## config.mk

```make
export PLATFORM = ihp-sg13g2
export DESIGN_NAME = ym3438_phase_gen
export DESIGN_NICKNAME = d
export VERILOG_FILES = /design/src/rtl/ym3438_pg_pkg.sv /design/src/rtl/ym3438_pg_detune.sv /design/src/rtl/ym3438_sr_bit_array.sv /design/src/rtl/ym3438_phase_gen.sv
export SDC_FILE = /design/constraint.sdc
export NUM_CORES = 1
export LEC_CHECK = 0
export BUFFER_PORTS_ARGS = -buffer_cell sg13g2_buf_4
export CAP_MARGIN = 20
export CORE_MARGIN = 24
export CORE_UTILIZATION = 40
export CTS_BUF_LIST = sg13g2_buf_8
export DETAILED_ROUTE_END_ITERATION = 16
export GPL_TIMING_DRIVEN = 0
export SLEW_MARGIN = 10
export SYNTH_ARGS = -nofsm -noshare
export SYNTH_HDL_FRONTEND = slang
export SYNTH_SLANG_ARGS = --single-unit
```

## constraint.sdc

```tcl
create_clock -name MCLK -period 5.25 [get_ports MCLK]
set_input_delay 0.2625 -clock MCLK [delete_from_list [all_inputs] [get_ports MCLK]]
set_output_delay 0.2625 -clock MCLK [all_outputs]
set_load 0.005 [all_outputs]
```

## src/rtl/ym3438_pg_pkg.sv

```systemverilog
// Shared types, constants and the OPN2 detune table for the phase generator.
// Detune rows are indexed by keycode; columns by detune magnitude 0..3.
package ym3438_pg_pkg;

    localparam int unsigned SLOTS   = 24;
    localparam int unsigned PHASE_W = 20;
    localparam int unsigned BF_W    = 17;

    // Per-slot operands latched on the c1 strobe.
    typedef struct packed {
        logic [11:0] fnum_lfo;
        logic [2:0]  fnum_hi;
        logic [2:0]  block;
        logic [2:0]  dt;
        logic [3:0]  mul;
        logic        pg_reset;
    } pg_slot_in_t;

    localparam logic [4:0] PG_DT_TABLE [32][4] = '{
        '{5'd0, 5'd0, 5'd1,  5'd2},  '{5'd0, 5'd0, 5'd1,  5'd2},
        '{5'd0, 5'd0, 5'd1,  5'd2},  '{5'd0, 5'd0, 5'd1,  5'd2},
        '{5'd0, 5'd1, 5'd2,  5'd2},  '{5'd0, 5'd1, 5'd2,  5'd3},
        '{5'd0, 5'd1, 5'd2,  5'd3},  '{5'd0, 5'd1, 5'd2,  5'd3},
        '{5'd0, 5'd1, 5'd2,  5'd4},  '{5'd0, 5'd1, 5'd3,  5'd4},
        '{5'd0, 5'd1, 5'd3,  5'd4},  '{5'd0, 5'd1, 5'd3,  5'd5},
        '{5'd0, 5'd2, 5'd4,  5'd5},  '{5'd0, 5'd2, 5'd4,  5'd6},
        '{5'd0, 5'd2, 5'd4,  5'd6},  '{5'd0, 5'd2, 5'd5,  5'd7},
        '{5'd0, 5'd2, 5'd5,  5'd8},  '{5'd0, 5'd3, 5'd6,  5'd8},
        '{5'd0, 5'd3, 5'd6,  5'd9},  '{5'd0, 5'd3, 5'd7,  5'd10},
        '{5'd0, 5'd4, 5'd8,  5'd11}, '{5'd0, 5'd4, 5'd8,  5'd12},
        '{5'd0, 5'd4, 5'd9,  5'd13}, '{5'd0, 5'd5, 5'd10, 5'd14},
        '{5'd0, 5'd5, 5'd11, 5'd16}, '{5'd0, 5'd6, 5'd12, 5'd17},
        '{5'd0, 5'd6, 5'd13, 5'd19}, '{5'd0, 5'd7, 5'd14, 5'd20},
        '{5'd0, 5'd8, 5'd16, 5'd22}, '{5'd0, 5'd8, 5'd16, 5'd22},
        '{5'd0, 5'd8, 5'd16, 5'd22}, '{5'd0, 5'd8, 5'd16, 5'd22}
    };

    // Keycode: block plus a two-bit note derived from the top fnum bits.
    function automatic logic [4:0] pg_keycode(input logic [2:0] block,
                                              input logic [2:0] fnum_hi,
                                              input logic       f7);
        logic n4;
        n4 = (fnum_hi[2] & (fnum_hi[1] | fnum_hi[0] | f7))
           | (~fnum_hi[2] & fnum_hi[1] & fnum_hi[0] & f7);
        return {block, fnum_hi[2], n4};
    endfunction

endpackage

```

## src/rtl/ym3438_pg_detune.sv

```systemverilog
// Block shift, keycode, detune lookup and signed add for one slot (combinational).
// The result wraps modulo 2^17 on underflow, matching the silicon.
module ym3438_pg_detune
    import ym3438_pg_pkg::*;
(
    input  logic [11:0]     fnum_lfo,
    input  logic [2:0]      fnum_hi,
    input  logic [2:0]      block,
    input  logic [2:0]      dt,
    output logic [BF_W-1:0] bfd
);

    logic [BF_W+1:0] shifted;
    logic [BF_W-1:0] bf;
    logic [4:0]      kc;
    logic [4:0]      dv;
    logic [BF_W-1:0] dv_ext;

    always_comb begin
        // Shift in a wide enough word that block 7 never loses high bits.
        shifted = (BF_W+2)'(fnum_lfo) << block;
        bf      = shifted[BF_W+1:2];
        kc      = pg_keycode(block, fnum_hi, fnum_lfo[8]);
        dv      = PG_DT_TABLE[kc][dt[1:0]];
        dv_ext  = BF_W'(dv);
        bfd     = dt[2] ? (bf - dv_ext) : (bf + dv_ext);
    end

endmodule

```

## src/rtl/ym3438_sr_bit_array.sv

```systemverilog
// Generic shift-register array: LEN entries of DATA_WIDTH bits, advancing when en is high.
// Output is the oldest entry, so a value re-emerges LEN shifts after it went in.
module ym3438_sr_bit_array #(
    parameter int unsigned DATA_WIDTH = 1,
    parameter int unsigned LEN        = 24
) (
    input  logic                  MCLK,
    input  logic                  rst,
    input  logic                  en,
    input  logic [DATA_WIDTH-1:0] data_in,
    output logic [DATA_WIDTH-1:0] data_out
);

    logic [DATA_WIDTH-1:0] mem_q [LEN];

    always_ff @(posedge MCLK) begin
        if (rst) begin
            for (int i = 0; i < LEN; i++) begin
                mem_q[i] <= '0;
            end
        end else if (en) begin
            mem_q[0] <= data_in;
            for (int i = 1; i < LEN; i++) begin
                mem_q[i] <= mem_q[i-1];
            end
        end
    end

    assign data_out = mem_q[LEN-1];

endmodule

```

## src/rtl/ym3438_phase_gen.sv

```systemverilog
// YM3438 phase generator: fnum/block/detune/multiple to increment, 24-slot phase ring.
// Define PG_DBG_EN to expose the stage-B increment and a slot counter as debug outputs.
module ym3438_phase_gen #(
    parameter int unsigned SLOTS   = ym3438_pg_pkg::SLOTS,
    parameter int unsigned PHASE_W = ym3438_pg_pkg::PHASE_W
) (
    input  logic        MCLK,
    input  logic        IC,
    input  logic        c1,
    input  logic        c2,
    input  logic [11:0] fnum_lfo,
    input  logic [2:0]  fnum_hi,
    input  logic [2:0]  block,
    input  logic [2:0]  dt,
    input  logic [3:0]  mul,
    input  logic        pg_reset,
    output logic [9:0]  phase_out
`ifdef PG_DBG_EN
    ,
    output logic [19:0] pg_inc_dbg,
    output logic [4:0]  pg_slot_dbg
`endif
);

    import ym3438_pg_pkg::*;

    pg_slot_in_t        cap_d;
    pg_slot_in_t        cap_q;
    logic [BF_W-1:0]    bfd;
    logic [BF_W+3:0]    prod;
    logic [PHASE_W-1:0] inc_d;
    logic [PHASE_W-1:0] inc_q;
    logic               pg_reset_dly_q;
    logic [PHASE_W-1:0] ring_tail;
    logic [PHASE_W-1:0] ring_head;
    logic [9:0]         phase_q;

    always_comb begin
        cap_d          = '0;
        cap_d.fnum_lfo = fnum_lfo;
        cap_d.fnum_hi  = fnum_hi;
        cap_d.block    = block;
        cap_d.dt       = dt;
        cap_d.mul      = mul;
        cap_d.pg_reset = pg_reset;
    end

    // Stage A: operand capture on c1.
    always_ff @(posedge MCLK) begin
        if (IC) begin
            cap_q <= '0;
        end else if (c1) begin
            cap_q <= cap_d;
        end
    end

    ym3438_pg_detune u_detune (
        .fnum_lfo (cap_q.fnum_lfo),
        .fnum_hi  (cap_q.fnum_hi),
        .block    (cap_q.block),
        .dt       (cap_q.dt),
        .bfd      (bfd)
    );

    // mul==0 means a multiple of one half.
    always_comb begin
        prod  = {4'b0, bfd} * {{BF_W{1'b0}}, cap_q.mul};
        inc_d = (cap_q.mul == 4'd0) ? PHASE_W'(bfd >> 1) : PHASE_W'(prod);
    end

    // Stage B: increment and its phase-reset flag move on together at c2.
    always_ff @(posedge MCLK) begin
        if (IC) begin
            inc_q          <= '0;
            pg_reset_dly_q <= 1'b0;
        end else if (c2) begin
            inc_q          <= inc_d;
            pg_reset_dly_q <= cap_q.pg_reset;
        end
    end

    assign ring_head = pg_reset_dly_q ? '0 : (ring_tail + inc_q);

    // One shift register per phase bit; the tail is this slot's value from one pass ago.
    for (genvar b = 0; b < PHASE_W; b++) begin : g_plane
        ym3438_sr_bit_array #(
            .DATA_WIDTH (1),
            .LEN        (SLOTS)
        ) u_plane (
            .MCLK     (MCLK),
            .rst      (IC),
            .en       (c2),
            .data_in  (ring_head[b]),
            .data_out (ring_tail[b])
        );
    end

    always_ff @(posedge MCLK) begin
        if (IC) begin
            phase_q <= '0;
        end else if (c2) begin
            phase_q <= ring_head[PHASE_W-1 -: 10];
        end
    end

    assign phase_out = phase_q;

`ifdef PG_DBG_EN
    logic [4:0] slot_q;

    always_ff @(posedge MCLK) begin
        if (IC) begin
            slot_q <= '0;
        end else if (c2) begin
            slot_q <= (slot_q == 5'(SLOTS - 1)) ? 5'd0 : (slot_q + 5'd1);
        end
    end

    assign pg_inc_dbg  = 20'(inc_q);
    assign pg_slot_dbg = slot_q;
`endif

endmodule

```

Yosys cells after proc, flatten, opt, wreduce, memory -nomap -nowiden
Memories as Yosys holds them, arrays and structs flattened.
Cells that the tools add are included.
{"block": "classes", "addsub": 3, "mul": 1, "div_mod_pow": 0, "n_lt_le_gt_ge": 2, "eq_ne": 0, "shift": 1, "n_mux": 493, "n_bitwise": 490, "n_reduce_logical": 1}
{"op": "$mux 1", "count": 485}
{"op": "$or 1x1->1", "count": 483}
{"op": "$mux 20", "count": 4}
{"op": "$add 20x20->20", "count": 1}
{"op": "$mul 17x4->20", "count": 1}
{"op": "$shl 12x3->19", "count": 1}
{"op": "$add 17x5->17", "count": 1}
{"op": "$mux 17", "count": 1}
{"op": "$sub 17x5->17", "count": 1}
{"op": "$bmux 5 s2", "count": 1}
{"op": "$mux 5", "count": 2}
{"op": "$ge 6x6->1 const B", "count": 1}
{"op": "$not 5->6", "count": 1}
{"op": "$and 1x1->1", "count": 4}
{"op": "$logic_not 4->1", "count": 1}
{"op": "$ge 3x3->1 const B", "count": 1}
{"op": "$not 2->3", "count": 1}
{"op": "$not 1->1", "count": 1}
{"block": "word_totals", "register_bits": 57, "latch_bits": 0, "mem_bits_rw": 480, "romBits": 640, "output_inout_bits": 10, "elab_cells": 1021, "mem_count": 21}
{"memory": "(no name shown)", "words": 32, "word_bits": 20, "read_ports": 1, "rd_clocked_by_memory_dff": 0, "wr": 0, "line_no": "ym3438_pg_detune.sv:24", "text": "dv = PG_DT_TABLE[kc][dt[1:0]];"}
{"memory": "g_plane[0].u_plane.mem_q", "words": 24, "word_bits": 1, "read_ports": 24, "rd_clocked_by_memory_dff": 0, "wr": 24, "line_no": "ym3438_sr_bit_array.sv:14", "text": "logic [DATA_WIDTH-1:0] mem_q [LEN];"}
{"memory": "g_plane[10].u_plane.mem_q", "words": 24, "word_bits": 1, "read_ports": 24, "rd_clocked_by_memory_dff": 0, "wr": 24, "line_no": "ym3438_sr_bit_array.sv:14"}
{"memory": "g_plane[11].u_plane.mem_q", "words": 24, "word_bits": 1, "read_ports": 24, "rd_clocked_by_memory_dff": 0, "wr": 24, "line_no": "ym3438_sr_bit_array.sv:14"}
{"memory": "g_plane[12].u_plane.mem_q", "words": 24, "word_bits": 1, "read_ports": 24, "rd_clocked_by_memory_dff": 0, "wr": 24, "line_no": "ym3438_sr_bit_array.sv:14"}
{"memory": "g_plane[13].u_plane.mem_q", "words": 24, "word_bits": 1, "read_ports": 24, "rd_clocked_by_memory_dff": 0, "wr": 24, "line_no": "ym3438_sr_bit_array.sv:14"}
{"memory": "+15 memories"}

Logic depth before layout (Yosys ltp)
{"block": "logic_depth", "ltp_word": 16, "depth_mapped": 37, "ltp_nobuf": 25}

By module
Synthesis repeated with hierarchy kept, for this count alone.
{"block": "unflattened", "cells_unflattened": 3202, "hier_area_um2": 56751.4}
{"module": "ym3438_sr_bit_array", "n_inst": 20, "cells_each": 104, "area_each_um2": 2157.3, "seq_area_each_um2": 1175.7}
{"module": "ym3438_phase_gen", "n_inst": 1, "cells_each": 841, "area_each_um2": 10560.9, "seq_area_each_um2": 2792.4}
{"module": "ym3438_pg_detune", "n_inst": 1, "cells_each": 281, "area_each_um2": 3044.1, "seq_area_each_um2": 0.0}

Worst setup path before layout
Ideal clock, no wire load.
{"block": "synth_timing", "path_kind": "reg2reg", "startpoint": "reg cap_q[22] in the netlist's numbering", "endpoint": "reg inc_q[17]", "t_arrival_ps": 3897, "required_ps": 5130, "setup_slack_ps": 1233, "path_stages_with_launch": 36, "synth_period_minus_slack_ps": 4017, "cell_sequence": "dfrbpq_1 buf_16 or3_1 buf_2 or2_1 a221oi_1 a221oi_1 buf_2 a221oi_1 o21ai_1 buf_2 nor2b_2 a221oi_1 buf_8 o21ai_1 buf_8 buf_16 mux2_1 a221oi_1 and2_1 xnor2_1 xnor2_1 xnor2_1 nand3_1 buf_4 o21ai_1 a21o_2 buf_8 a21oi_2 nor4_2 o21ai_1 buf_4 a22oi_1 xnor2_1 a21oi_2 nor2_2"}
{"block": "synth_between", "elab_chain_cells": 14, "elab_cells_between_ends": 17, "classes_between": "add/sub (2); mul (1); shift (1); mux (7); bitwise (5); memory (1)"}
{"item": "from (decl)", "line_no": "ym3438_phase_gen.sv:28", "text": "pg_slot_in_t cap_q;"}
{"item": "from (signal assigned)", "line_no": "ym3438_phase_gen.sv:53", "text": "cap_q <= cap_d;"}
{"item": "$or 1x1->1", "line_no": "ym3438_pg_pkg.sv:43", "text": "n4 = (fnum_hi[2] & (fnum_hi[1] | fnum_hi[0] | f7))"}
{"item": "$and 1x1->1", "line_no": "ym3438_pg_pkg.sv:43"}
{"item": "$or 1x1->1", "line_no": "ym3438_pg_pkg.sv:44", "text": "| (~fnum_hi[2] & fnum_hi[1] & fnum_hi[0] & f7);"}
{"item": "$not 5->6 (not written as such)", "line_no": "ym3438_pg_detune.sv:24"}
{"item": "$mem_v2 32x20"}
{"item": "$mux 20 (not written as such) (2 in series)", "line_no": "ym3438_pg_detune.sv:24"}
{"item": "$bmux 5 s2", "line_no": "ym3438_pg_detune.sv:24"}
{"item": "$mux 5 (not written as such) (2 in series)", "line_no": "ym3438_pg_detune.sv:24"}
{"item": "$add 17x5->17 or $sub 17x5->17 (tied branches)", "line_no": "ym3438_pg_detune.sv:26", "text": "bfd = dt[2] ? (bf - dv_ext) : (bf + dv_ext);"}
{"item": "$mux 17 (*)", "line_no": "ym3438_pg_detune.sv:26"}
{"item": "$mul 17x4->20 (*)", "line_no": "ym3438_phase_gen.sv:67", "text": "prod = {4'b0, bfd} * {{BF_W{1'b0}}, cap_q.mul};"}
{"item": "$mux 20 (*)", "line_no": "ym3438_phase_gen.sv:68", "text": "inc_d = (cap_q.mul == 4'd0) ? PHASE_W'(bfd >> 1) : PHASE_W'(prod);"}
{"item": "to (signal assigned)", "line_no": "ym3438_phase_gen.sv:77", "text": "inc_q <= inc_d;"}
{"item": "to (decl)", "line_no": "ym3438_phase_gen.sv:32", "text": "logic [PHASE_W-1:0] inc_q;"}
Mark *: on every way between the ends. The rest lies on a longest branch, timed or not. The select of a mux whose other input is x is not followed.
A chain may end at the register's enable or synchronous reset.

Worst setup path in the final report
{"block": "layout_timing", "startpoint": "reg cap_q[8] in the netlist's numbering", "endpoint": "reg inc_q[19]"}
{"block": "layout_between", "elab_chain_cells": 11, "elab_cells_between_ends": 13, "classes_between": "add/sub (2); mul (1); shift (1); mux (7); bitwise (1); memory (1)"}
{"item": "$not 5->6 (not written as such)", "line_no": "ym3438_pg_detune.sv:24"}
{"item": "$mem_v2 32x20"}
{"item": "$mux 20 (not written as such) (2 in series)", "line_no": "ym3438_pg_detune.sv:24"}
{"item": "$bmux 5 s2", "line_no": "ym3438_pg_detune.sv:24"}
{"item": "$mux 5 (not written as such) (2 in series)", "line_no": "ym3438_pg_detune.sv:24"}
{"item": "$add 17x5->17 or $sub 17x5->17 (tied branches)", "line_no": "ym3438_pg_detune.sv:26"}
{"item": "$mux 17 (*)", "line_no": "ym3438_pg_detune.sv:26"}
{"item": "$mul 17x4->20 (*)", "line_no": "ym3438_phase_gen.sv:67"}
{"item": "$mux 20 (*)", "line_no": "ym3438_phase_gen.sv:68"}
Marks and branches as above.

==> results.cfg <==
[worst_setup_path]
endpoint_kind = flop
critPathMaxFanout = 8
reg2reg_to = inc_q[19]$_SDFFE_PP0P_
cp.arrival_ns = 5.20
required_ns = 5.51
crit_top_cell = buf_1
slowest_stage = a221oi_1
worstSetupPathType = reg -> reg
rrSetupSlack_ns = 0.31
start_kind = flop
slowest_delay_ns = 0.22
reg2reg_from = cap_q[8]$_SDFFE_PP0P_
reg2regPathDepth = 42

[floorplanning]
start_util_pct = 40.52
coreArea_mm2 = 0.1277
dieArea_mm2 = 0.1662
dieWidth_um = 407.7
rows = 94
io_pins = 40
die_h_um = 407.7
tap-cell-count = 0

[outcome]
status = complete, but fails checks
violations = max-fanout violations

[timing]
maxSlewViolCount = 0
max_slew_margin_pct = 81.91
worstMarginPinSlew_ns = 0.4537
clock_skew_ns = 0.01911
finalHoldViolCount = 0
period_share_pct = 94.17
final.setup.worst_slack_ns = 0.3063
max_freq_ghz = 0.2023
setup_viol = 0
final.min_clock_period_ns = 4.944
fanout_violations = 1

[power_and_ir_drop]
cell_internal_pwr_w = 0.007321
p_seq_share_pct = 62.3
swShare_pct = 18.61
p_switching_w = 0.001675
power_w = 0.009001
p_comb_share_pct = 10.9
leakage_nw = 4404
clkPwrFrac_pct = 26.8
power.density_mw_per_mm2 = 148.5
ir_drop_mv = 6.142

[synthesis]
synth_seq_cells = 537
avgSynthCellArea_um2 = 15.21
synth_xor_area_share_pct = 3.926
muxShareOfSynthArea_pct = 1.507
netlist_area_mm2 = 0.05176
yosys_warnings = 18
synth_comb_area_leader = simple AND/OR/NAND/NOR gates
synth_top_area_share_pct = 50.83
synth_area_leaders = dfrbpq_1, nand2_1, a21oi_1, buf_1, xnor2_1
yosys.area_share.simple_pct = 22.44
syn_inst = 3403
yosysUniqueCellTypes = 40
synth_top_cell_by_area = dfrbpq_1
ys_seq_area_share_pct = 50.83
synth-compound-area-share_pct = 15.47

[grt]
grt_max_degree = 17
grt_overflow_total = 0
grt_pass1_wl_um = 158700
grt_pass1_vias = 24440
antenna_found_initial = 0
grtUsageTotal_pct = 7.886

[detailed_routing]
drt_iter0_drc = 1005
vias = 24090
drt_wl_total_um = 100900
final_antenna_net_count = 0
wire_per_inst_um = 23.24
avgViaCountPerCell = 5.550
route.detailed.drc = 0
drt_pass1_iterations = 5

[flow_run]
cap_violations = 0

[min_path]
hp-start = fnum_hi[2]
hold_end = cap_q[13]$_SDFFE_PP0P_
min_delay_path_depth = 3
min_path_type = in -> reg

[finish]
final_nets = 4357
layout_common_cells = nand2_1, a21oi_1, dfrbpq_1, tiehi, buf_1
syn2layout_area_growth_pct = 17.10
drive_gt1_share_pct = 5.737
diodes = 0
final_common_cell = nand2_1

[placed_design]
place_hpwl_um = 79510
place_ws_ns = -0.2891
place.gp.congestion = 0.4740
portBuffers = 37

[cts]
cts_htree_levels = 4
cts_buffers = 85
clock_latency_ns = 0.39
clockBufferDepth = 3
clockRootBuffer = buf_8
path_clk_slew_ns = 0.04
cts.sink_count = 537
cts_tree = done
==> per-stage QoR <==
step                hold WS (ns)  util [%]  area, um^2  setup TNS [ns]  std cells
global placement          0.2780     43.98       56180               0       3976
CTS                    0.0002444     47.19       60280               0       4309
floorplan                 0.2625         -       55650               0       3939
finish                   0.05517     47.44       60610               0       4340
global route            0.004492     47.44       60610        -0.05468       4340
detailed placement        0.2787     45.24       57790         -0.9852       4198
==> synth_stat cells <==
cell	n
a21o_1	50
a21o_2	1
a21oi_1	602
a21oi_2	9
a221oi_1	36
a22oi_1	21
and2_1	53
and3_1	11
and3_2	2
and4_1	9
buf_1	264
buf_16	2
buf_2	35
buf_4	11
buf_8	13
dfrbpq_1	537
inv_1	38
inv_2	1
mux2_1	43
nand2_1	1087
nand2_2	4
nand2b_1	58
nand3_1	33
nand3b_1	5
nand4_1	11
nor2_1	97
nor2_2	1
nor2b_1	19
nor2b_2	2
nor3_1	44
nor3_2	3
nor4_1	11
nor4_2	1
o21ai_1	112
or2_1	20
or3_1	10
or4_1	6
tiehi	1
xnor2_1	106
xor2_1	34
==> flip-flops by register name (all words and copies together), names as in the netlist <==
name	cells
g_plane.u_plane.mem_q	480
cap_q	26
inc_q	20
phase_out	10
pg_reset_dly_q	1
==> routing by layer <==
layer / GRT usage [%] / wire (um) / vias up / part of all wire (%)
Metal3: 13.25 / 46190 / 424 / 46
Metal2: 18.78 / 51890 / 10670 / 51
Metal1: - / - / 12990 / -
Metal5: 0 / 0 / - / 0
Metal4: 0.01010 / 2790 / 0 / 2.8
==> logic make-up (layout without fill, tap and decap cells) <==
| kind of cell | after synthesis | in the layout |
|---|---|---|
| buf+inv | 364 | 765 |
| mux | 43 | 43 |
| simple gates | 1487 | 1487 |
| flops | 537 | 537 |
| compound gates | 831 | 831 |
| xor+xnor | 140 | 140 |
| other cells | 1 | 537 |
==> power by group through the flow <==
stage | Sequential [W] | Clock, W | Combinational, W
final | 0.00561 | 0.00241 | 0.000981
after global routing | 0.00561 | 0.00260 | 0.00109
after CTS | 0.00561 | 0.00245 | 0.000940
after detailed placement | 0.00567 | 0 | 0.000928
after global placement | 0.00567 | 0 | 0.000871
after floorplan | 0.00566 | 0 | 0.000660
==> worst max path at each step <==
stage,start,end,slack [ns],depth (start not counted)
after floorplan,cap_q[22]$_SDFFE_PP0P_,inc_q[17]$_SDFFE_PP0P_,1.23,35
after global placement,cap_q[9]$_SDFFE_PP0P_,inc_q[17]$_SDFFE_PP0P_,0.64,34
after detailed placement,cap_q[8]$_SDFFE_PP0P_,inc_q[17]$_SDFFE_PP0P_,-0.29,40
after CTS,cap_q[9]$_SDFFE_PP0P_,inc_q[17]$_SDFFE_PP0P_,0.02,39
after global routing,cap_q[10]$_SDFFE_PP0P_,inc_q[19]$_SDFFE_PP0P_,-0.05,40
final,cap_q[8]$_SDFFE_PP0P_,inc_q[19]$_SDFFE_PP0P_,0.31,42
==> critical path: cells and delay by family, from the launching register on <==
kind / cells / cell delay (ns)
buf+inv: 23 / 2.18
compound gates: 12 / 1.49
xor+xnor: 3 / 0.46
simple gates: 3 / 0.35
flops: 1 / 0.17
mux: 1 / 0.15
==> what timing repair did <==
action / 4_1_cts / 5_1_grt
pin swaps: 3 / 19
hold buffers: 9 / 2
setup buffers: 2 / 29
endpoints found under the hold margin: 9 / 2
gates resized for setup: 7 / 19
endpoints found under the setup margin: 6 / 6
==> area by class of cell <==
class                   count  area (um^2)
multi-input cells        2501        22460
clock buffers              97         2288
tie cells                 537         3897
flip-flops and latches    537        26310
fillers                  7655        67140
plain buffers             325         2791
repair buffers            301         2624
clock inverters             3        21.77
inverters                  39        214.1
Power figures use the tool's default switching activity.
